The PDK used here is ASAP7 with modified .lib files: the timing, capacitance and power values were changed, while the .lef, .gds and wire RC files are unchanged. All results below are for the modified .lib, and differ from what the original PDK gives.

===== config.mk =====
export PLATFORM = asap7
export DESIGN_NAME = fir_out_serializer_flat
export DESIGN_NICKNAME = d
export VERILOG_FILES = /design/src/rtl/fir_out_serializer_if.sv /design/src/rtl/fir_out_serializer.sv /design/src/flat_wrapper.sv
export SDC_FILE = /design/constraint.sdc
export NUM_CORES = 1
export LEC_CHECK = 0
export BUFFER_PORTS_ARGS = -buffer_cell BUFx2_ASAP7_75t_R
export CELL_PAD_IN_SITES_DETAIL_PLACEMENT = 1
export CELL_PAD_IN_SITES_GLOBAL_PLACEMENT = 2
export CORE_MARGIN = 1
export CORE_UTILIZATION = 41
export CORNER = TC
export CTS_BUF_LIST = BUFx4_ASAP7_75t_R
export DETAILED_ROUTE_END_ITERATION = 8
export GPL_TIMING_DRIVEN = 0
export HOLD_SLACK_MARGIN = 3.0
export PLACE_DENSITY = 0.87
export SETUP_SLACK_MARGIN = 2.0
export SYNTH_ARGS = -nofsm -noshare
export SYNTH_HDL_FRONTEND = slang
export SYNTH_SLANG_ARGS = --single-unit
export TC_NLDM_LIB_FILES = /design/modified/asap7sc7p5t_AO_RVT_TT_nldm_211120.lib /design/modified/asap7sc7p5t_INVBUF_RVT_TT_nldm_220122.lib /design/modified/asap7sc7p5t_OA_RVT_TT_nldm_211120.lib /design/modified/asap7sc7p5t_SIMPLE_RVT_TT_nldm_211120.lib /design/modified/asap7sc7p5t_SEQ_RVT_TT_nldm_220123.lib

===== constraint.sdc =====
# times in ps, capacitances in fF
create_clock -name clk -period 280 [get_ports clk]
set_input_delay 56 -clock clk [delete_from_list [all_inputs] [get_ports clk]]
set_output_delay 56 -clock clk [all_outputs]
set_load 2 [all_outputs]

===== src/rtl/fir_out_serializer_if.sv =====
// Sample-in / byte-out handshake bundle for fir_out_serializer.
// master: the serializer (drives the byte stream); slave: the FIR source and byte consumer.
interface fir_out_serializer_if #(
  parameter int unsigned Y_N_SIZE = 14
);
  logic [Y_N_SIZE-1:0] y_n;
  logic                y_valid;
  logic [7:0]          uo_data;
  logic                uo_valid;
  logic                uo_ready;
  logic                uo_last;

  modport master (
    input  y_n,
    input  y_valid,
    input  uo_ready,
    output uo_data,
    output uo_valid,
    output uo_last
  );

  modport slave (
    output y_n,
    output y_valid,
    output uo_ready,
    input  uo_data,
    input  uo_valid,
    input  uo_last
  );
endinterface


===== src/rtl/fir_out_serializer.sv =====
// Buffers signed FIR samples in a small FIFO and emits each one as a HI then LO byte.
// Optional macro FIR_OUT_DROP_CNT_EN builds a saturating dropped-sample counter on drop_cnt.
module fir_out_serializer #(
  parameter int unsigned Y_N_SIZE   = 14,
  parameter int unsigned FIFO_DEPTH = 4
) (
  input  logic                  clk,
  input  logic                  reset_n,
  fir_out_serializer_if.master  bus,
  output logic                  fifo_full,
  output logic                  fifo_empty,
  output logic                  overflow,
  input  logic                  clr_ovf,
  output logic [7:0]            drop_cnt
);

  localparam int unsigned AW = $clog2(FIFO_DEPTH);
  localparam int unsigned PW = AW + 1;

  typedef enum logic [1:0] {
    IDLE = 2'd0,
    HI   = 2'd1,
    LO   = 2'd2
  } state_e;

  state_e                      state_q;
  logic [PW-1:0]               wptr_q, wptr_d;
  logic [PW-1:0]               rptr_q, rptr_d;
  logic                        full_q, empty_q;
  logic [Y_N_SIZE-1:0]         mem_q [FIFO_DEPTH];
  logic [7:0]                  hold_lo_q;
  logic [7:0]                  data_q;
  logic                        valid_q;
  logic                        last_q;
  logic                        ovf_q, ovf_d;

  logic                        hs_c;
  logic                        push_c;
  logic                        drop_c;
  logic                        pop_c;
  logic signed [Y_N_SIZE-1:0]  head_c;
  logic [15:0]                 head_s16_c;

  // Handshake, FIFO control and head-of-queue sign extension
  always_comb begin
    hs_c       = valid_q && bus.uo_ready;
    push_c     = bus.y_valid && !full_q;
    drop_c     = bus.y_valid && full_q;
    pop_c      = !empty_q && ((state_q == IDLE) || ((state_q == LO) && hs_c));
    head_c     = mem_q[rptr_q[AW-1:0]];
    head_s16_c = 16'(head_c);
    wptr_d     = wptr_q + PW'(push_c);
    rptr_d     = rptr_q + PW'(pop_c);
    ovf_d      = ovf_q;
    if (clr_ovf) begin
      ovf_d = 1'b0;
    end
    if (drop_c) begin
      ovf_d = 1'b1;
    end
  end

  // Sample storage; contents are don't-care once the pointers are reset
  always_ff @(posedge clk) begin
    if (push_c) begin
      mem_q[wptr_q[AW-1:0]] <= bus.y_n;
    end
  end

  // Pointers with registered full/empty flags and the sticky overflow
  always_ff @(posedge clk or negedge reset_n) begin
    if (!reset_n) begin
      wptr_q  <= '0;
      rptr_q  <= '0;
      full_q  <= 1'b0;
      empty_q <= 1'b1;
      ovf_q   <= 1'b0;
    end else begin
      wptr_q  <= wptr_d;
      rptr_q  <= rptr_d;
      full_q  <= (wptr_d[AW-1:0] == rptr_d[AW-1:0]) && (wptr_d[AW] != rptr_d[AW]);
      empty_q <= (wptr_d == rptr_d);
      ovf_q   <= ovf_d;
    end
  end

  // Byte sequencer: the HI byte is loaded on pop, the LO byte is kept in hold_lo_q
  always_ff @(posedge clk or negedge reset_n) begin
    if (!reset_n) begin
      state_q   <= IDLE;
      hold_lo_q <= 8'h00;
      data_q    <= 8'h00;
      valid_q   <= 1'b0;
      last_q    <= 1'b0;
    end else begin
      case (state_q)
        IDLE: begin
          if (pop_c) begin
            hold_lo_q <= head_s16_c[7:0];
            data_q    <= head_s16_c[15:8];
            valid_q   <= 1'b1;
            last_q    <= 1'b0;
            state_q   <= HI;
          end
        end
        HI: begin
          if (hs_c) begin
            data_q  <= hold_lo_q;
            last_q  <= 1'b1;
            state_q <= LO;
          end
        end
        LO: begin
          if (hs_c) begin
            if (pop_c) begin
              hold_lo_q <= head_s16_c[7:0];
              data_q    <= head_s16_c[15:8];
              last_q    <= 1'b0;
              state_q   <= HI;
            end else begin
              data_q  <= 8'h00;
              valid_q <= 1'b0;
              last_q  <= 1'b0;
              state_q <= IDLE;
            end
          end
        end
        default: begin
          data_q  <= 8'h00;
          valid_q <= 1'b0;
          last_q  <= 1'b0;
          state_q <= IDLE;
        end
      endcase
    end
  end

`ifdef FIR_OUT_DROP_CNT_EN
  logic [7:0] dcnt_q, dcnt_d;

  // A drop coinciding with a clear leaves the count at one
  always_comb begin
    dcnt_d = dcnt_q;
    if (clr_ovf) begin
      dcnt_d = drop_c ? 8'd1 : 8'd0;
    end else if (drop_c && (dcnt_q != 8'hFF)) begin
      dcnt_d = dcnt_q + 8'd1;
    end
  end

  always_ff @(posedge clk or negedge reset_n) begin
    if (!reset_n) begin
      dcnt_q <= 8'h00;
    end else begin
      dcnt_q <= dcnt_d;
    end
  end

  assign drop_cnt = dcnt_q;
`else
  assign drop_cnt = 8'h00;
`endif

  assign bus.uo_data  = data_q;
  assign bus.uo_valid = valid_q;
  assign bus.uo_last  = last_q;
  assign fifo_full    = full_q;
  assign fifo_empty   = empty_q;
  assign overflow     = ovf_q;

endmodule


===== src/flat_wrapper.sv =====
// flat-port wrapper written by rule: the top's interface ports become plain ports
module fir_out_serializer_flat 
#(
  parameter int unsigned Y_N_SIZE   = 14,
  parameter int unsigned FIFO_DEPTH = 4
)
  (clk, reset_n, fifo_full, fifo_empty, overflow, clr_ovf, drop_cnt, bus_y_n, bus_y_valid, bus_uo_ready, bus_uo_data, bus_uo_valid, bus_uo_last);
  fir_out_serializer_if #(.Y_N_SIZE(Y_N_SIZE)) bus_i ();
  input  logic clk;
  input  logic reset_n;
  output logic fifo_full;
  output logic fifo_empty;
  output logic overflow;
  input  logic clr_ovf;
  output logic [7:0] drop_cnt;
  input wire logic [$bits(bus_i.y_n)-1:0] bus_y_n;
  input wire logic [$bits(bus_i.y_valid)-1:0] bus_y_valid;
  input wire logic [$bits(bus_i.uo_ready)-1:0] bus_uo_ready;
  output wire logic [$bits(bus_i.uo_data)-1:0] bus_uo_data;
  output wire logic [$bits(bus_i.uo_valid)-1:0] bus_uo_valid;
  output wire logic [$bits(bus_i.uo_last)-1:0] bus_uo_last;
  assign bus_i.y_n = bus_y_n;
  assign bus_i.y_valid = bus_y_valid;
  assign bus_i.uo_ready = bus_uo_ready;
  assign bus_uo_data = bus_i.uo_data;
  assign bus_uo_valid = bus_i.uo_valid;
  assign bus_uo_last = bus_i.uo_last;
  fir_out_serializer #(.Y_N_SIZE(Y_N_SIZE), .FIFO_DEPTH(FIFO_DEPTH)) u_core (.clk(clk), .reset_n(reset_n), .bus(bus_i), .fifo_full(fifo_full), .fifo_empty(fifo_empty), .overflow(overflow), .clr_ovf(clr_ovf), .drop_cnt(drop_cnt));
endmodule

===== asap7_excerpts/config.mk =====
# From asap7/config.mk (excerpt)
# A value set with ?= is a default, which the design's own settings replace.
export DONT_USE_CELLS          = *x1p*_ASAP7* *xp*_ASAP7*
export DONT_USE_CELLS          += SDF* ICG*
export MIN_ROUTING_LAYER       ?= M2
export MIN_CLK_ROUTING_LAYER   ?= M4
export MAX_ROUTING_LAYER       ?= M7

===== asap7_excerpts/tech.lef =====
# From asap7/lef/asap7_tech_1x_201209.lef (excerpt)
LAYER M1
  TYPE ROUTING ;
  DIRECTION VERTICAL ;
  PITCH 0.036 ;
  WIDTH 0.018 ;
END M1
LAYER M2
  TYPE ROUTING ;
  DIRECTION HORIZONTAL ;
  WIDTH 0.018 ;
  PITCH 0.045 0.036 ;
END M2
LAYER M3
  TYPE ROUTING ;
  DIRECTION VERTICAL ;
  PITCH 0.036 ;
  WIDTH 0.018 ;
END M3
LAYER M4
  TYPE ROUTING ;
  DIRECTION HORIZONTAL ;
  PITCH 0.048 ;
  WIDTH 0.024 ;
END M4
LAYER M5
  TYPE ROUTING ;
  DIRECTION VERTICAL ;
  PITCH 0.048 ;
  WIDTH 0.024 ;
END M5
LAYER M6
  TYPE ROUTING ;
  DIRECTION HORIZONTAL ;
  PITCH 0.064 ;
  WIDTH 0.032 ;
END M6
LAYER M7
  TYPE ROUTING ;
  DIRECTION VERTICAL ;
  PITCH 0.064 ;
  WIDTH 0.032 ;
  TYPE ROUTING ;
  DIRECTION VERTICAL ;
END M7
# From asap7/lef/asap7sc7p5t_28_R_1x_220121a.lef (excerpt)
SITE asap7sc7p5t
  CLASS CORE ;
  SIZE 0.054 BY 0.270 ;
END asap7sc7p5t

===== asap7_excerpts/setRC.tcl =====
# From asap7/setRC.tcl (excerpt)
# kohm/um and fF/um, for estimates until the routed wires are extracted.
set_layer_rc -layer M2 -resistance 4.62311E-02 -capacitance 1.84542E-01
set_layer_rc -layer M3 -resistance 3.63251E-02 -capacitance 1.53955E-01
set_layer_rc -layer M4 -resistance 2.03083E-02 -capacitance 1.89434E-01
set_layer_rc -layer M5 -resistance 1.93005E-02 -capacitance 1.71593E-01
set_layer_rc -layer M6 -resistance 1.18619E-02 -capacitance 1.76146E-01
set_layer_rc -layer M7 -resistance 1.25311E-02 -capacitance 1.47030E-01
set_wire_rc -signal -resistance 3.23151E-02 -capacitance 1.73323E-01
set_wire_rc -clock -resistance 5.13971E-02 -capacitance 1.44549E-01

===== asap7_excerpts/modified/cells.lib =====
/* modified .lib: these are not the original PDK's values */
/* Excerpt of the modified library that the flow read. It holds, for a selection of cell families,
   the type with the most total area after synthesis of run 1. It also covers part of the worst
   setup path after layout of run 1. Delay tables are given for some arcs of that path, cut to the
   rows and columns near its slews and loads. The other tables are samples, cut to their first index
   points. Units and nominal conditions, the same in each file, are given once. Other cells,
   attributes and tables are omitted. */
/* /design/modified/asap7sc7p5t_AO_RVT_TT_nldm_211120.lib (modified) */
library (asap7sc7p5t_AO_RVT_TT_nldm_211120) {
  delay_model : table_lookup;
  capacitive_load_unit (1,ff);
  leakage_power_unit : "1pW";
  time_unit : "1ps";
  voltage_unit : "1V";
  nom_voltage : 0.7;
  lu_table_template (delay_template_7x7_x1) {
    variable_1 : input_net_transition;
    variable_2 : total_output_net_capacitance;
  }
  power_lut_template (power_template_7x7_x1) {
    variable_1 : input_transition_time;
    variable_2 : total_output_net_capacitance;
  }
  cell (AO21x1_ASAP7_75t_R) {
    area : 0.08748;
    leakage_power () {
      value : 169.866;
    }
    pin (Y) {
      direction : output;
      function : "(A1 * A2) + (B)";
      timing () {
        related_pin : "A2";
        timing_sense : positive_unate;
        timing_type : combinational;
        cell_fall (delay_template_7x7_x1) {
          index_1 ("20, 40");
          index_2 ("0.72, 1.44");
          values ( \
            "23.3386, 26.3504", \
            "28.2761, 31.4172" \
          );
        }
      }
      internal_power () {
        related_pin : "B";
        when : "(!A1 * !A2)";
        rise_power (power_template_7x7_x1) {
          index_1 ("5, 10, 20");
          index_2 ("0.72, 1.44, 2.88");
          values ( \
            "0.179908, 0.187124, 0.193032", \
            "0.172503, 0.179312, 0.185437", \
            "0.165248, 0.170986, 0.178716" \
          );
        }
      }
    }
    pin (A1) {
      direction : input;
      capacitance : 0.706152;
    }
    pin (A2) {
      direction : input;
      capacitance : 0.723925;
    }
    pin (B) {
      direction : input;
      capacitance : 0.724836;
    }
  }
}
/* /design/modified/asap7sc7p5t_INVBUF_RVT_TT_nldm_220122.lib (modified) */
library (asap7sc7p5t_INVBUF_RVT_TT_nldm_211120) {
  lu_table_template (delay_template_7x7_x1) {
    variable_1 : input_net_transition;
    variable_2 : total_output_net_capacitance;
  }
  cell (BUFx2_ASAP7_75t_R) {
    area : 0.0729;
    leakage_power () {
      value : 221.01;
    }
    pin (Y) {
      direction : output;
      function : "A";
    }
    pin (A) {
      direction : input;
      capacitance : 0.539622;
    }
  }
  cell (BUFx4f_ASAP7_75t_R) {
    area : 0.11664;
    pin (Y) {
      direction : output;
      function : "A";
      timing () {
        related_pin : "A";
        timing_sense : positive_unate;
        timing_type : combinational;
        cell_fall (delay_template_7x7_x1) {
          index_1 ("20, 40");
          index_2 ("11.52, 23.04");
          values ( \
            "31.1485, 40.7929", \
            "37.5894, 47.3104" \
          );
        }
      }
    }
    pin (A) {
      direction : input;
      capacitance : 1.01423;
    }
  }
  cell (INVx1_ASAP7_75t_R) {
    area : 0.04374;
    leakage_power () {
      value : 84.412;
    }
    pin (Y) {
      direction : output;
      function : "!A";
      timing () {
        related_pin : "A";
        timing_sense : negative_unate;
        timing_type : combinational;
        cell_rise (delay_template_7x7_x1) {
          index_1 ("5, 10");
          index_2 ("0.72, 1.44, 2.88");
          values ( \
            "4.28243, 6.10158, 9.65681", \
            "5.3936, 7.20186, 10.734" \
          );
        }
      }
    }
    pin (A) {
      direction : input;
      capacitance : 0.787309;
    }
  }
}
/* /design/modified/asap7sc7p5t_OA_RVT_TT_nldm_211120.lib (modified) */
library (asap7sc7p5t_OA_RVT_TT_nldm_211120) {
  lu_table_template (delay_template_7x7_x1) {
    variable_1 : input_net_transition;
    variable_2 : total_output_net_capacitance;
  }
  cell (OA211x2_ASAP7_75t_R) {
    area : 0.11664;
    leakage_power () {
      value : 343.828;
    }
    pin (Y) {
      direction : output;
      function : "(A1 * B * C) + (A2 * B * C)";
      timing () {
        related_pin : "A1";
        timing_sense : positive_unate;
        timing_type : combinational;
        cell_rise (delay_template_7x7_x1) {
          index_1 ("5, 10, 20");
          index_2 ("1.44, 2.88, 5.76");
          values ( \
            "29.9566, 34.724, 42.6837", \
            "31.5611, 36.3345, 44.2848", \
            "35.0855, 39.8416, 47.7685" \
          );
        }
      }
    }
    pin (A1) {
      direction : input;
      capacitance : 0.619877;
    }
    pin (A2) {
      direction : input;
      capacitance : 0.656473;
    }
    pin (B) {
      direction : input;
      capacitance : 0.500141;
    }
    pin (C) {
      direction : input;
      capacitance : 0.513657;
    }
  }
}
/* /design/modified/asap7sc7p5t_SIMPLE_RVT_TT_nldm_211120.lib (modified) */
library (asap7sc7p5t_SIMPLE_RVT_TT_nldm_211120) {
  lu_table_template (delay_template_7x7_x1) {
    variable_1 : input_net_transition;
    variable_2 : total_output_net_capacitance;
  }
  power_lut_template (power_template_7x7_x1) {
    variable_1 : input_transition_time;
    variable_2 : total_output_net_capacitance;
  }
  cell (AND2x2_ASAP7_75t_R) {
    area : 0.08748;
    leakage_power () {
      value : 253.138;
    }
    pin (Y) {
      direction : output;
      function : "(A * B)";
      timing () {
        related_pin : "A";
        timing_sense : positive_unate;
        timing_type : combinational;
        cell_rise (delay_template_7x7_x1) {
          index_1 ("5, 10");
          index_2 ("1.44, 2.88");
          values ( \
            "18.2481, 21.613", \
            "19.3856, 22.7404" \
          );
        }
      }
    }
    pin (A) {
      direction : input;
      capacitance : 0.618657;
    }
    pin (B) {
      direction : input;
      capacitance : 0.673692;
    }
  }
  cell (NAND2x1_ASAP7_75t_R) {
    area : 0.08748;
    leakage_power () {
      value : 169.698;
    }
    pin (Y) {
      direction : output;
      function : "(!A) + (!B)";
    }
    pin (A) {
      direction : input;
      capacitance : 1.18822;
    }
    pin (B) {
      direction : input;
      capacitance : 1.1884;
    }
  }
  cell (NAND2x2_ASAP7_75t_R) {
    area : 0.1458;
    pin (Y) {
      direction : output;
      function : "(!A) + (!B)";
      timing () {
        related_pin : "B";
        timing_sense : negative_unate;
        timing_type : combinational;
        cell_rise (delay_template_7x7_x1) {
          index_1 ("40, 80, 160");
          index_2 ("2.88, 5.76, 11.52, 23.04");
          values ( \
            "18.1171, 24.0657, 33.6094, 51.8676", \
            "24.7182, 32.7276, 44.8022, 63.9011", \
            "34.0355, 44.9819, 61.9398, 86.8408" \
          );
        }
      }
    }
    pin (A) {
      direction : input;
      capacitance : 2.30646;
    }
    pin (B) {
      direction : input;
      capacitance : 2.44742;
    }
  }
  cell (NOR2x1_ASAP7_75t_R) {
    area : 0.08748;
    leakage_power () {
      value : 108.323;
    }
    pin (Y) {
      direction : output;
      function : "(!A * !B)";
      internal_power () {
        related_pin : "B";
        rise_power (power_template_7x7_x1) {
          index_1 ("5, 10, 20");
          index_2 ("0.72, 1.44");
          values ( \
            "0.42195, 0.430219", \
            "0.408573, 0.421297", \
            "0.399387, 0.406168" \
          );
        }
      }
    }
    pin (A) {
      direction : input;
      capacitance : 1.39189;
    }
    pin (B) {
      direction : input;
      capacitance : 1.41388;
    }
  }
  cell (NOR2x2_ASAP7_75t_R) {
    area : 0.1458;
    pin (Y) {
      direction : output;
      function : "(!A * !B)";
      timing () {
        related_pin : "A";
        timing_sense : negative_unate;
        timing_type : combinational;
        cell_fall (delay_template_7x7_x1) {
          index_1 ("40, 80");
          index_2 ("1.44, 2.88, 5.76, 11.52");
          values ( \
            "18.4141, 22.3485, 28.5537, 38.5473", \
            "24.7697, 29.8484, 38.4905, 51.8152" \
          );
        }
      }
    }
    pin (A) {
      direction : input;
      capacitance : 2.6838;
    }
    pin (B) {
      direction : input;
      capacitance : 2.85065;
    }
  }
  cell (OR3x1_ASAP7_75t_R) {
    area : 0.08748;
    leakage_power () {
      value : 173.864;
    }
    pin (Y) {
      direction : output;
      function : "(A) + (B) + (C)";
      timing () {
        related_pin : "A";
        timing_sense : positive_unate;
        timing_type : combinational;
        cell_rise (delay_template_7x7_x1) {
          index_1 ("5, 10, 20");
          index_2 ("0.72, 1.44, 2.88");
          values ( \
            "7.84977, 9.65535, 13.0866", \
            "8.83844, 10.6406, 14.0773", \
            "10.5347, 12.3412, 15.7817" \
          );
        }
      }
    }
    pin (A) {
      direction : input;
      capacitance : 0.573764;
    }
    pin (B) {
      direction : input;
      capacitance : 0.53647;
    }
    pin (C) {
      direction : input;
      capacitance : 0.536748;
    }
  }
  cell (TIEHIx1_ASAP7_75t_R) {
    area : 0.04374;
    leakage_power () {
      value : 1.51692;
    }
    pin (H) {
      direction : output;
      function : "1";
    }
  }
  cell (XNOR2x2_ASAP7_75t_R) {
    area : 0.16038;
    leakage_power () {
      value : 439.959;
    }
    pin (Y) {
      direction : output;
      function : "(A * B) + (!A * !B)";
      timing () {
        related_pin : "A";
        timing_sense : positive_unate;
        timing_type : combinational;
        when : "B";
        cell_rise (delay_template_7x7_x1) {
          index_1 ("5, 10, 20");
          index_2 ("1.44, 2.88");
          values ( \
            "15.8643, 18.5416", \
            "16.7008, 19.3777", \
            "18.3294, 20.9975" \
          );
        }
      }
    }
    pin (A) {
      direction : input;
      capacitance : 1.27418;
    }
    pin (B) {
      direction : input;
      capacitance : 1.23186;
    }
  }
}
/* /design/modified/asap7sc7p5t_SEQ_RVT_TT_nldm_220123.lib (modified) */
library (asap7sc7p5t_SEQ_RVT_TT_nldm_220123) {
  lu_table_template (delay_template_7x7) {
    variable_1 : input_net_transition;
    variable_2 : total_output_net_capacitance;
  }
  power_lut_template (passive_power_template_7x1) {
    variable_1 : input_transition_time;
  }
  cell (DFFASRHQNx1_ASAP7_75t_R) {
    area : 0.37908;
    pin (QN) {
      direction : output;
      function : "IQN";
      timing () {
        related_pin : "CLK";
        timing_sense : non_unate;
        timing_type : rising_edge;
        cell_fall (delay_template_7x7) {
          index_1 ("10, 20, 40");
          index_2 ("2.88, 5.76, 11.52");
          values ( \
            "53.088, 63.4284, 80.0754", \
            "55.6758, 66.018, 82.6664", \
            "60.0399, 70.3852, 87.0454" \
          );
        }
      }
    }
    pin (CLK) {
      direction : input;
      capacitance : 0.652688;
    }
    pin (D) {
      direction : input;
      capacitance : 0.791967;
    }
    pin (RESETN) {
      direction : input;
      capacitance : 1.0431;
    }
    pin (SETN) {
      direction : input;
      capacitance : 1.52202;
    }
    ff (IQN,IQNN) {
      clear : "!SETN";
      clocked_on : "CLK";
      next_state : "!D";
      preset : "!RESETN";
    }
  }
  cell (DFFHQNx1_ASAP7_75t_R) {
    area : 0.2916;
    leakage_power () {
      value : 298.658;
    }
    pin (QN) {
      direction : output;
      function : "IQN";
    }
    pin (CLK) {
      direction : input;
      capacitance : 0.669378;
      internal_power () {
        when : "(!D * !QN)";
        fall_power (passive_power_template_7x1) {
          index_1 ("5, 10, 20");
          values ( \
            "0.659913, 0.655966, 0.649182" \
          );
        }
      }
    }
    pin (D) {
      direction : input;
      capacitance : 0.787939;
    }
    ff (IQN,IQNN) {
      clocked_on : "CLK";
      next_state : "!D";
    }
  }
}

Results with the modified .lib:
# Cells and area after synthesis of run 1, for the excerpt's cell types
[synth_cell_usage] cell="DFFHQNx1" count=56 area_um2=16.330
[synth_cell_usage] cell="DFFASRHQNx1" count=28 area_um2=10.614
[synth_cell_usage] cell="AO21x1" count=67 area_um2=5.861
[synth_cell_usage] cell="NOR2x1" count=56 area_um2=4.899
[synth_cell_usage] cell="OA211x2" count=26 area_um2=3.033
[synth_cell_usage] cell="NAND2x1" count=26 area_um2=2.274
[synth_cell_usage] cell="INVx1" count=51 area_um2=2.231
[synth_cell_usage] cell="BUFx2" count=17 area_um2=1.239
[synth_cell_usage] cell="AND2x2" count=10 area_um2=0.875
[synth_cell_usage] cell="OR3x1" count=9 area_um2=0.787
[synth_cell_usage] cell="BUFx4f" count=3 area_um2=0.350
[synth_cell_usage] cell="XNOR2x2" count=2 area_um2=0.321
[synth_cell_usage] cell="NAND2x2" count=1 area_um2=0.146
[synth_cell_usage] cell="NOR2x2" count=1 area_um2=0.146
[synth_cell_usage] cell="TIEHIx1" count=1 area_um2=0.044
[synth_cell_usage] cell="types not in the excerpt (28)" count=77 area_um2=9.112
[synth_cell_usage] cell="total" count=431 area_um2=58.262

# Slew, load and delay along the final worst setup path of run 1
# Extracted parasitics: loads include the wires, and delays are computed at the effective capacitance, not at the whole load.
[layout_path_start] path_kind="register -> register" launch_clock_arrival_ps=68.2
[layout_path_arcs] cell="DFFASRHQNx1" arc="CLK -> QN" edges="rise -> fall" input_wire_delay_ps=0.0 input_transition_ps=33.2 load_cap_fF=6.27 arc_delay_ps=69.5 out_arrival_ps=137.7
[layout_path_arcs] cell="NAND2x2" arc="B -> Y" edges="fall -> rise" input_wire_delay_ps=1.8 input_transition_ps=48.7 load_cap_fF=10.55 arc_delay_ps=33.7 out_arrival_ps=173.3
[layout_path_arcs] cell="NOR2x2" arc="A -> Y" edges="rise -> fall" input_wire_delay_ps=0.8 input_transition_ps=47.4 load_cap_fF=5.22 arc_delay_ps=28.9 out_arrival_ps=203.1
[layout_path_arcs] cell="BUFx4f" arc="A -> Y" edges="fall -> fall" input_wire_delay_ps=0.6 input_transition_ps=31.9 load_cap_fF=15.73 arc_delay_ps=36.7 out_arrival_ps=240.4
[layout_path_arcs] cell="BUFx3" arc="A -> Y" edges="fall -> fall" input_wire_delay_ps=3.9 input_transition_ps=36.2 load_cap_fF=11.30 arc_delay_ps=38.2 out_arrival_ps=282.5
[layout_path_arcs] cell="AO21x1" arc="A2 -> Y" edges="fall -> fall" input_wire_delay_ps=2.5 input_transition_ps=33.4 load_cap_fF=0.92 arc_delay_ps=27.5 out_arrival_ps=312.4
[layout_capture] t_arrival_ps=312.5 t_required_ps=343.8 setup_slack_ps=31.2

Results with the modified .lib:
==> out/qor.yml, run 1 <==
outcome: "finished, final reports clean"
p_int_uw: 1704
critPathLaunchType: "register"
io_buffers: 31
fin_crit_sh_pct: 88.84
row_count: 43
maxCapViolations: 0
multi_input_area_um2: 25.59
rsz0062_at_grt: "no"
wl_per_cell_um: 2.013
p_leak_uw: 0.07476
clk_pin_slew_worst_paths_ps: 33
path_delay_family: "buffers and inverters"
synthFlopType: "DFFHQNx1"
layout_min_cycle_time_ps: 248.8
vias_per_cell: 6.518
grt_pass1_wl_mm: 1.931
htree_num_levels: 3
die_w_um: 13.92
fin_nets: 526
cts_tree: "done"
critPathSlowestCell: "DFFASRHQNx1"
clock_skew_ps: 5.922
core-area_um2: 137.9
yosysUniqueCellTypes: 43
tns_ps: 0
final_core_util_pct: 47.93
antenna_cells: 0
switching_share_pct: 34.26
endpoint_kind: "register"
max_stage_delay_ps: 70
worstPathArrival_ps: 313
net-switching-power_uw: 888.2
drive_gt1_share_pct: 31.64
die_h_um: 13.92
startpoint: "u_core.fifo_full$_DFF_PN0_"
post-cts-setup-buffers: 0
postRouteAntennaNets: 0
critPathMaxFanout: 10
synth_top_area_share_pct: 28.03
required_ps: 344
p_per_area_nw_per_um2: 39220
nFillCells: 921
clockPowerShare_pct: 11.2
ys_ff_latch: 84
ff_latch_area_um2: 26.94
firstDrtPassIters: 2
ys_seq_area_share_pct: 46.25
synth_commonest_cells: "AO21x1 (67), DFFHQNx1 (56), NOR2x1 (56)"
finalWirelength_mm: 1.204
cts_hold_buf: 0
syn_area_um2: 58.26
syn_to_final_growth_pct: 13.46
grt.overflow.total: 0
finalPower_uw: 2593
synth.most_common_cell: "AO21x1"
yosys.area.top_type: "DFFHQNx1"
path_buf_inv: 2
drtIter0Drc: 60
pin_count: 40
worst_pin_slew_ps: 168.1
cts.path.max_buffers: 2
hold_viol: 0
fmax_mhz: 4020
ctsResizeCount: 0
yosys_warnings: 1
place_congestion: 0.5500
p_comb_share_pct: 53.9
cts_root_buffer: "BUFx4"
slew_headroom_pct: 47.46
place_hpwl_um: 884.8
start_util_pct: 42.24
postSynthCellCount: 431
p_seq_share_pct: 35.0
vias: 3898
clock_latency_ps: 69
cts.sinks: 84
fin_area_um2: 66.11
finalSetupViolations: 0
path_cells: "NAND2x2 > NOR2x2 > BUFx4f > BUFx3 > AO21x1"
crit_type: "register to register"
async_flop_share_pct: 33.33
cts-buffers-inserted: 9
grt_pass1_vias: 3912
avgSynthCellArea_um2: 0.1352
timing.final.max_slew_violations: 0
drc: 0
ir_drop_v: 0.009509
hp-class: "input port to register"
timing.rr.start: "u_core.fifo_full$_DFF_PN0_"
hold_start: "clr_ovf"
synth.area.top_cells: "DFFHQNx1 (28%), DFFASRHQNx1 (18%), AO21x1 (10%), NOR2x1 (8.4%), OA211x2 (5.2%)"
die-area_um2: 193.8
grt_max_degree: 29
grtUsageTotal_pct: 7.953
dpl-instance-area_um2: 64.52
==> cells in the final DEF (no fill, tap or decap), types with 2 or more instances in the layout <==
master | Yosys | layout
AO21x1 | 67 | 67
OA21x2 | 17 | 17
NOR2x1 | 56 | 56
BUFx3 | 8 | 8
BUFx6f | 5 | 5
OAI21x1 | 5 | 5
AO221x1 | 2 | 2
OA211x2 | 26 | 26
OR3x1 | 9 | 9
BUFx4 | 0 | 11
DFFHQNx1 | 56 | 56
AND4x2 | 3 | 3
AO222x2 | 5 | 5
OR2x2 | 6 | 6
OR4x1 | 2 | 2
TIELOx1 | 1 | 8
INVx5 | 0 | 3
AND2x2 | 10 | 10
NAND2x1 | 26 | 26
XOR2x2 | 2 | 2
INVx1 | 51 | 51
AND4x1 | 2 | 2
DFFASRHQNx1 | 28 | 28
AND3x1 | 3 | 3
OR4x2 | 2 | 2
TIEHIx1 | 1 | 28
INVx3 | 1 | 2
BUFx4f | 3 | 3
BUFx2 | 17 | 48
XNOR2x2 | 2 | 2
==> worst min-delay path, cell delays in order <==
cell	delay, ps
BUFx2	13
INVx1	4
AO22x1	20
==> power by group through the flow <==
stage	registers [uW]	clock network, uW	logic (uW)
after global placement	924	0	1380
after global routing	919	303	1450
after floorplan	915	0	1240
final	906	289	1400
after detailed placement	927	0	1400
after CTS	909	291	1400
==> layout make-up <==
type / instances / area share [%]
Buffer: 34 / 4.963
Inverter: 53 / 3.573
Clock buffer: 11 / 1.698
Tap cell: 86 / 3.794
Timing Repair Buffer: 31 / 3.419
Multi-Input combinational cell: 258 / 38.71
Clock inverter: 5 / 0.7058
Tie cell: 36 / 2.382
Sequential cell: 84 / 40.76
==> flip-flops by register name (all words and copies together) (netlist names) <==
name,flops
u_core.state_q,1
u_core.overflow,1
u_core.bus.uo_valid,1
u_core.rptr_q,3
u_core.mem_q,56
u_core.fifo_full,1
u_core.bus.uo_data,8
u_core.fifo_empty,1
u_core.wptr_q,3
u_core.hold_lo_q,8
u_core.bus.uo_last,1
==> per-stage QoR <==
stage          cells  setup slack [ps]  hold slack, ps
2_1_floorplan    465             51.59           35.47
3_3_place_gp     582             26.77           48.64
3_5_place_dp     582             23.94           50.78
4_1_cts          598             32.72           9.683
5_1_grt          598             22.80           7.791
6_report         598             31.23           10.02
==> kinds of logic after synthesis <==
group / count (synthesis) / synth area share [%]
DFF: 84 / 46.25
xor gates and xnor gates: 5 / 1.401
other: 2 / 0.1502
and+or+nand+nor: 123 / 19.14
buffers and inverters: 87 / 9.685
AOI/OAI and AO/OA: 130 / 23.37
==> worst paths after layout <==
path | end | slack, ps | depth (start not counted)
setup / recovery | u_core.mem_q[3][7]$_DFFE_PP_ | 31 | 5
min in group asynchronous | u_core.bus.uo_valid$_DFFE_PN0P_ | 23 | 1
hold / removal | u_core.overflow$_DFFE_PN0P_ | 10 | 3
max in group asynchronous | u_core.fifo_empty$_DFF_PN1_ | 197 | 1
hold reg to reg | u_core.hold_lo_q[7]$_DFFE_PN0P_ | 49 | 1
setup reg to reg | u_core.mem_q[3][7]$_DFFE_PP_ | 31 | 5
==> per-layer routing <==
metal / track usage (%) / wire, um / vias to the layer above / part of all wire, %
M5: 2.226 / 29 / 0 / 2.4
M6: 0 / 0 / 0 / 0
M4: 1.908 / 64 / 28 / 5.3
M3: 16.48 / 599 / 150 / 50
M1: - / - / 1540 / -
M7: 0 / 0 / - / 0
M2: 18.08 / 510 / 2180 / 42
(Power assumes the default switching activity.)
==> inputs of run 2 (changes only) <==
- BUFFER_PORTS_ARGS: -buffer_cell BUFx2_ASAP7_75t_R -> not set
- CORE_UTILIZATION: 41 -> 43
- DONT_BUFFER_PORTS: not set -> 1
- PLACE_DENSITY: 0.87 -> 0.86
Results with the modified .lib:
==> run 2 against run 1 <==
Utilization rose by 1.5 points; die area decreased by 4.0%; flip-flop and latch count stayed put; power shrank 1.4%; via count decreased by 1.6%; highest routed layer unchanged.
==> out/qor.yml, run 2 (synthesis results as in run 1) <==
wl_per_cell_um: 2.057  # +2.1%
final_common_cell: "AO21x1"
firstDrtPassIters: 3  # +1
drive_gt1_share_pct: 29.86  # -1.8 points
ctsResizeCount: 0  # unchanged
critPathSlowestCell: "DFFASRHQNx1"
drtIter0Drc: 99  # +65%
grt_max_degree: 29  # unchanged
rsz0062_at_grt: "no"
final_core_util_pct: 49.45  # +1.5 points
grtUsageTotal_pct: 8.435  # +0.48 points
cts.path.max_buffers: 2  # unchanged
hold_end: "u_core.wptr_q[0]$_DFF_PN0_"
path_delay_family: "buffers and inverters"
r2r_cells: 5  # unchanged
finalSetupViolations: 0  # unchanged
tns_ps: 0  # unchanged
cts_tree: "done"
clock_skew_ps: 5.360  # -0.5622 ps
fmax_mhz: 4007  # -0.31%
crit_type: "register to register"
nFillCells: 883  # -4.1%
largest_register_ffs: 56  # unchanged
vias: 3836  # -1.6%
place_congestion: 0.5408  # -1.7%
layout_min_cycle_time_ps: 249.6  # +0.7849 ps
start_util_pct: 44.25  # +2.0 points
slew_headroom_pct: 47.04  # -0.42 points
grt.overflow.total: 0  # unchanged
htree_num_levels: 3  # unchanged
rr_endpoint: "u_core.mem_q[3][9]$_DFFE_PP_"
core-area_um2: 131.7  # -4.5%
whs_path_depth: 3  # unchanged
row_count: 42  # -2.3%
maxCapViolations: 0  # unchanged
p_leak_uw: 0.07306  # -2.3%
finalWirelength_mm: 1.199  # -0.42%
hp-class: "input port to register"
syn_to_final_growth_pct: 11.74
die-area_um2: 186.1  # -4.0%
grt_pass1_wl_mm: 1.897  # -1.8%
timing.final.max_slew_violations: 0  # unchanged
place_hpwl_um: 859.1  # -2.9%
hold_viol: 0  # unchanged
outcome: "finished, final reports clean"
cts_root_buffer: "BUFx4"
post-cts-setup-buffers: 0  # unchanged
cts.sinks: 84  # unchanged
cts-buffers-inserted: 9  # unchanged
clk_pin_slew_worst_paths_ps: 33  # about the same
path_cells: "NAND2x2 > NOR2x2 > BUFx4f > BUFx3 > AO21x1"
pin_count: 40  # unchanged
clock_latency_ps: 69  # about the same
hold_start: "bus_y_valid"
timing.rr.start: "u_core.fifo_full$_DFF_PN0_"
antenna_cells: 0  # unchanged
critPathLaunchType: "register"
fin_crit_sh_pct: 89.13  # +0.28 points
io_buffers: 0  # -100%
layout_common_cells: "AO21x1 (67), NOR2x1 (56), DFFHQNx1 (56)"
die_h_um: 13.64  # -2.0%
worst_pin_slew_ps: 169.5  # +1.344 ps
endpoint_kind: "register"
vias_per_cell: 6.580  # +0.94%
max_stage_delay_ps: 70  # about the same
critPathMaxFanout: 10  # unchanged
postRouteAntennaNets: 0  # unchanged
worstPathArrival_ps: 314  # about the same
die_w_um: 13.64  # -2.0%
path_buf_inv: 2  # unchanged
reg2reg_slack_ps: 30  # about the same
drc: 0  # unchanged
p_per_area_nw_per_um2: 39260  # +0.11%
required_ps: 344  # about the same
grt_pass1_vias: 3711  # -5.1%
ir_drop_v: 0.008700  # -8.5%
fin_nets: 513  # -2.5%
## run 2: cell count changes in the layout (fill, tap and decap cells not counted), sizes merged
cell / delta
BUF: -13
## run 2: metal layers
metal  share of wire (%)  GRT usage [%]  wire length [um]
M5                   2.7          2.674                32
M4                   7.2          2.318                86
M7                     0              0                 0
M6                     0              0                 0
M3                    49          17.38               589
M2                    41          18.69               491
## run 2: what timing repair did
action                                  in CTS  in global routing
endpoints found under the setup margin       0                  0
hold buffers                                17                  1
hold endpoints to repair                    83                  1
## run 2: where the power goes
part,total (uW),internal (uW),switching (uW),leakage [uW]
Combinational,1360,789,572,0.0469
Sequential,907,762,144,0.0231
Clock,289,127,162,0.00306
## run 2: final cells by class
| class | count | area, um^2 | area share, % |
|---|---|---|---|
| Clock buffer | 11 | 1.123 | 1.725 |
| Buffer | 34 | 3.281 | 5.039 |
| Timing Repair Buffer | 18 | 1.312 | 2.016 |
| Clock inverter | 5 | 0.4666 | 0.7167 |
| Tie cell | 36 | 1.575 | 2.419 |
| Inverter | 53 | 2.362 | 3.628 |
| Sequential cell | 84 | 26.94 | 41.39 |
| Tap cell | 84 | 2.449 | 3.763 |
| Multi-Input combinational cell | 258 | 25.59 | 39.31 |
## run 2: worst max-delay path by stage
stage / from / endpoint / slack, ps / cells after the start
2_1_floorplan: u_core.fifo_full$_DFF_PN0_ / u_core.fifo_empty$_DFF_PN1_ / 52 / 6
3_3_place_gp: u_core.rptr_q[0]$_DFF_PN0_ / u_core.fifo_full$_DFF_PN0_ / 35 / 6
3_5_place_dp: u_core.rptr_q[0]$_DFF_PN0_ / u_core.fifo_full$_DFF_PN0_ / 35 / 6
4_1_cts: u_core.rptr_q[0]$_DFF_PN0_ / u_core.fifo_empty$_DFF_PN1_ / 33 / 6
5_1_grt: u_core.fifo_full$_DFF_PN0_ / u_core.mem_q[3][9]$_DFFE_PP_ / 22 / 5
6_report: u_core.fifo_full$_DFF_PN0_ / u_core.mem_q[3][9]$_DFFE_PP_ / 30 / 5
## run 2: worst reg2reg max path, stage by stage, from the launching register on
cell,delay (ps)
DFFASRHQNx1,70
NAND2x2,36
NOR2x2,30
BUFx4f,37
BUFx3,42
AO21x1,31
## run 2: stage by stage
| step | setup slack (ps) | std cells | total power, uW | area, um^2 | hold WS [ps] |
|---|---|---|---|---|---|
| 4_1_cts | 32.98 | 582 | 2568 | 65.03 | 3.876 |
| 5_1_grt | 22.13 | 583 | 2639 | 65.10 | 3.514 |
| 3_3_place_gp | 35.41 | 549 | 2262 | 62.20 | 39.21 |
| 6_report | 30.45 | 583 | 2556 | 65.10 | 7.663 |
| 3_5_place_dp | 35.23 | 549 | 2279 | 62.20 | 39.99 |
| 2_1_floorplan | 51.59 | 465 | 2156 | 59.75 | 35.47 |
==> inputs of run 3 (changes only) <==
- REMOVE_ABC_BUFFERS: not set -> 1
Results with the modified .lib:
==> run 3 against run 2 <==
Clock power increased by 1%; combinational power is 6% lower; maximum frequency is 4.5% lower; count of clock-buffer cells in the layout decreased by 2; global-route usage fell by 0.67 points; worst hold slack better by 1.4 ps; wire length is 7.6% lower; final cell count shrank 4.5%; critical endpoint is now u_core.mem_q[1][3]$_DFFE_PP_; largest cell class unchanged.
==> out/qor.yml, run 3 (synthesis results as in run 1) <==
fin_nets: 487  # -5.1%
firstDrtPassIters: 3  # unchanged
finalSetupViolations: 0  # unchanged
die-area_um2: 186.1  # unchanged
syn_to_final_growth_pct: 8.383
critPathLaunchType: "register"
critPathSlowestCell: "AND4x2"
fmax_mhz: 3826  # -4.5%
layout_min_cycle_time_ps: 261.4  # +11.81 ps
place_hpwl_um: 719.8  # -16%
layout_common_cells: "AO21x1 (67), NOR2x1 (57), DFFHQNx1 (56)"
drc: 0  # unchanged
required_ps: 345  # about the same
endpoint_kind: "register"
antenna_cells: 0  # unchanged
pin_count: 40  # unchanged
setup_ws_ps: 18.64  # -11.81 ps
p_leak_uw: 0.06679  # -8.6%
io_buffers: 0  # unchanged
clock_skew_ps: 5.810  # +0.4493 ps
die_h_um: 13.64  # unchanged
slew_headroom_pct: 45.14  # -1.9 points
grtUsageTotal_pct: 7.766  # -0.67 points
clock_latency_ps: 69  # about the same
cts.sinks: 84  # unchanged
maxCapViolations: 0  # unchanged
fin_crit_sh_pct: 93.34  # +4.2 points
outcome: "finished, final reports clean"
vias: 3760  # -2.0%
path_buf_inv: 1  # -1
ir_drop_v: 0.009158  # +5.3%
place_congestion: 0.5115  # -5.4%
grt_max_degree: 29  # unchanged
rsz0062_at_grt: "no"
post-place-ws_ps: -54.57  # -89.80 ps
wl_m4_um: 90  # +4.7%
hold_viol: 0  # unchanged
path_delay_family: "simple AND/OR/NAND/NOR gates"
crit_type: "register to register"
row_count: 42  # unchanged
wl_m3_um: 550  # -6.6%
htree_num_levels: 3  # unchanged
start_util_pct: 44.25  # unchanged
final_common_cell: "AO21x1"
worst_pin_slew_ps: 175.5  # +6.055 ps
postRouteAntennaNets: 0  # unchanged
tns_ps: 0  # unchanged
cts.path.max_buffers: 2  # unchanged
grt_pass1_vias: 3636  # -2.0%
critPathMaxFanout: 27  # +17
fin_cells: 557  # -4.5%
grt_pass1_wl_mm: 1.768  # -6.8%
drive_gt1_share_pct: 26.00  # -3.9 points
p_per_area_nw_per_um2: 39640  # +0.96%
timing.final.max_slew_violations: 0  # unchanged
placed_cells: 518  # -5.6%
cts_root_buffer: "BUFx4"
clk_pin_slew_worst_paths_ps: 35  # +2 ps
cts-buffers-inserted: 9  # unchanged
grt.overflow.total: 0  # unchanged
hp-class: "input port to register"
vias_per_cell: 6.750  # +2.6%
max_stage_delay_ps: 94  # +24 ps
worstPathArrival_ps: 327  # +13 ps
die_w_um: 13.64  # unchanged
path_cells: "INVx1 > AND4x2 > NOR2x1 > AO21x1"
cts_tree: "done"
core-area_um2: 131.7  # unchanged
largest_register_ffs: 56  # unchanged
finalWirelength_mm: 1.108  # -7.6%
wl_m2_um: 426  # -13%
wl_per_cell_um: 1.989  # -3.3%
drtIter0Drc: 122  # +23%
-- run 3: cell count changes in the layout (fill, tap and decap cells not counted), sizes merged --
cell	delta
BUF	-29
CKINVDC	+1
INV	+1
NOR2	+1
-- run 3: area by class of cell --
type                    count  area (um^2)
well taps                  84        2.449
flip-flops and latches     84        26.94
clock inverters             7       0.9040
inverters                  53        2.377
multi-input cells         259        25.68
repair buffers             25        2.304
tie cells                  36        1.575
fillers                   853        68.51
clock buffers               9       0.9185
-- run 3: worst min-delay path: stages --
cell	delay, ps
NAND2x2	14
XNOR2x1	17
INVx3	5
-- run 3: per-layer routing --
metal | global-route usage, % | vias to the layer above | share of wire (%)
M2 | 16.65 | 2094 | 38
M1 | - | 1463 | -
M7 | 0 | - | 0
M4 | 2.362 | 35 | 8.1
M6 | 0 | 0 | 0
M3 | 15.92 | 168 | 50
M5 | 2.994 | 0 | 3.6
-- run 3: repair_timing --
action                                  in CTS  in global routing
setup buffers                                4                  0
hold buffers                                18                  0
endpoints found under the setup margin      12                  0
gates resized for setup                      1                  0
hold endpoints to repair                    84                  0
-- run 3: per-stage QoR --
| stage | hold WS [ps] | area [um^2] | utilization [%] | power, uW |
|---|---|---|---|---|
| 4_1_cts | 6.904 | 63.15 | 47.96 | 2514 |
| 2_1_floorplan | 35.47 | 56.47 | - | 2062 |
| 3_5_place_dp | 41.75 | 59.56 | 45.24 | 2201 |
| 5_1_grt | 6.809 | 63.15 | 47.96 | 2584 |
| 6_report | 9.014 | 63.15 | 47.96 | 2503 |
| 3_3_place_gp | 41.89 | 58.92 | 44.75 | 2157 |
-- run 3: path summary, 6_finish.rpt --
| path | startpoint | end | slack [ps] | cells after the start |
|---|---|---|---|---|
| min in group asynchronous | reset_n | u_core.overflow$_DFFE_PN0P_ | 23 | 1 |
| setup reg to reg | u_core.wptr_q[0]$_DFF_PN0_ | u_core.mem_q[1][3]$_DFFE_PP_ | 19 | 4 |
| setup / recovery | u_core.wptr_q[0]$_DFF_PN0_ | u_core.mem_q[1][3]$_DFFE_PP_ | 19 | 4 |
| hold / removal | bus_y_valid | u_core.wptr_q[0]$_DFF_PN0_ | 9 | 3 |
| hold reg to reg | u_core.hold_lo_q[7]$_DFFE_PN0P_ | u_core.hold_lo_q[7]$_DFFE_PN0P_ | 51 | 1 |
| max in group asynchronous | reset_n | u_core.fifo_empty$_DFF_PN1_ | 198 | 1 |
-- run 3: power by group --
| part | internal [uW] | switching [uW] |
|---|---|---|
| clock | 117 | 176 |
| combinational | 749 | 534 |
| sequential | 762 | 166 |
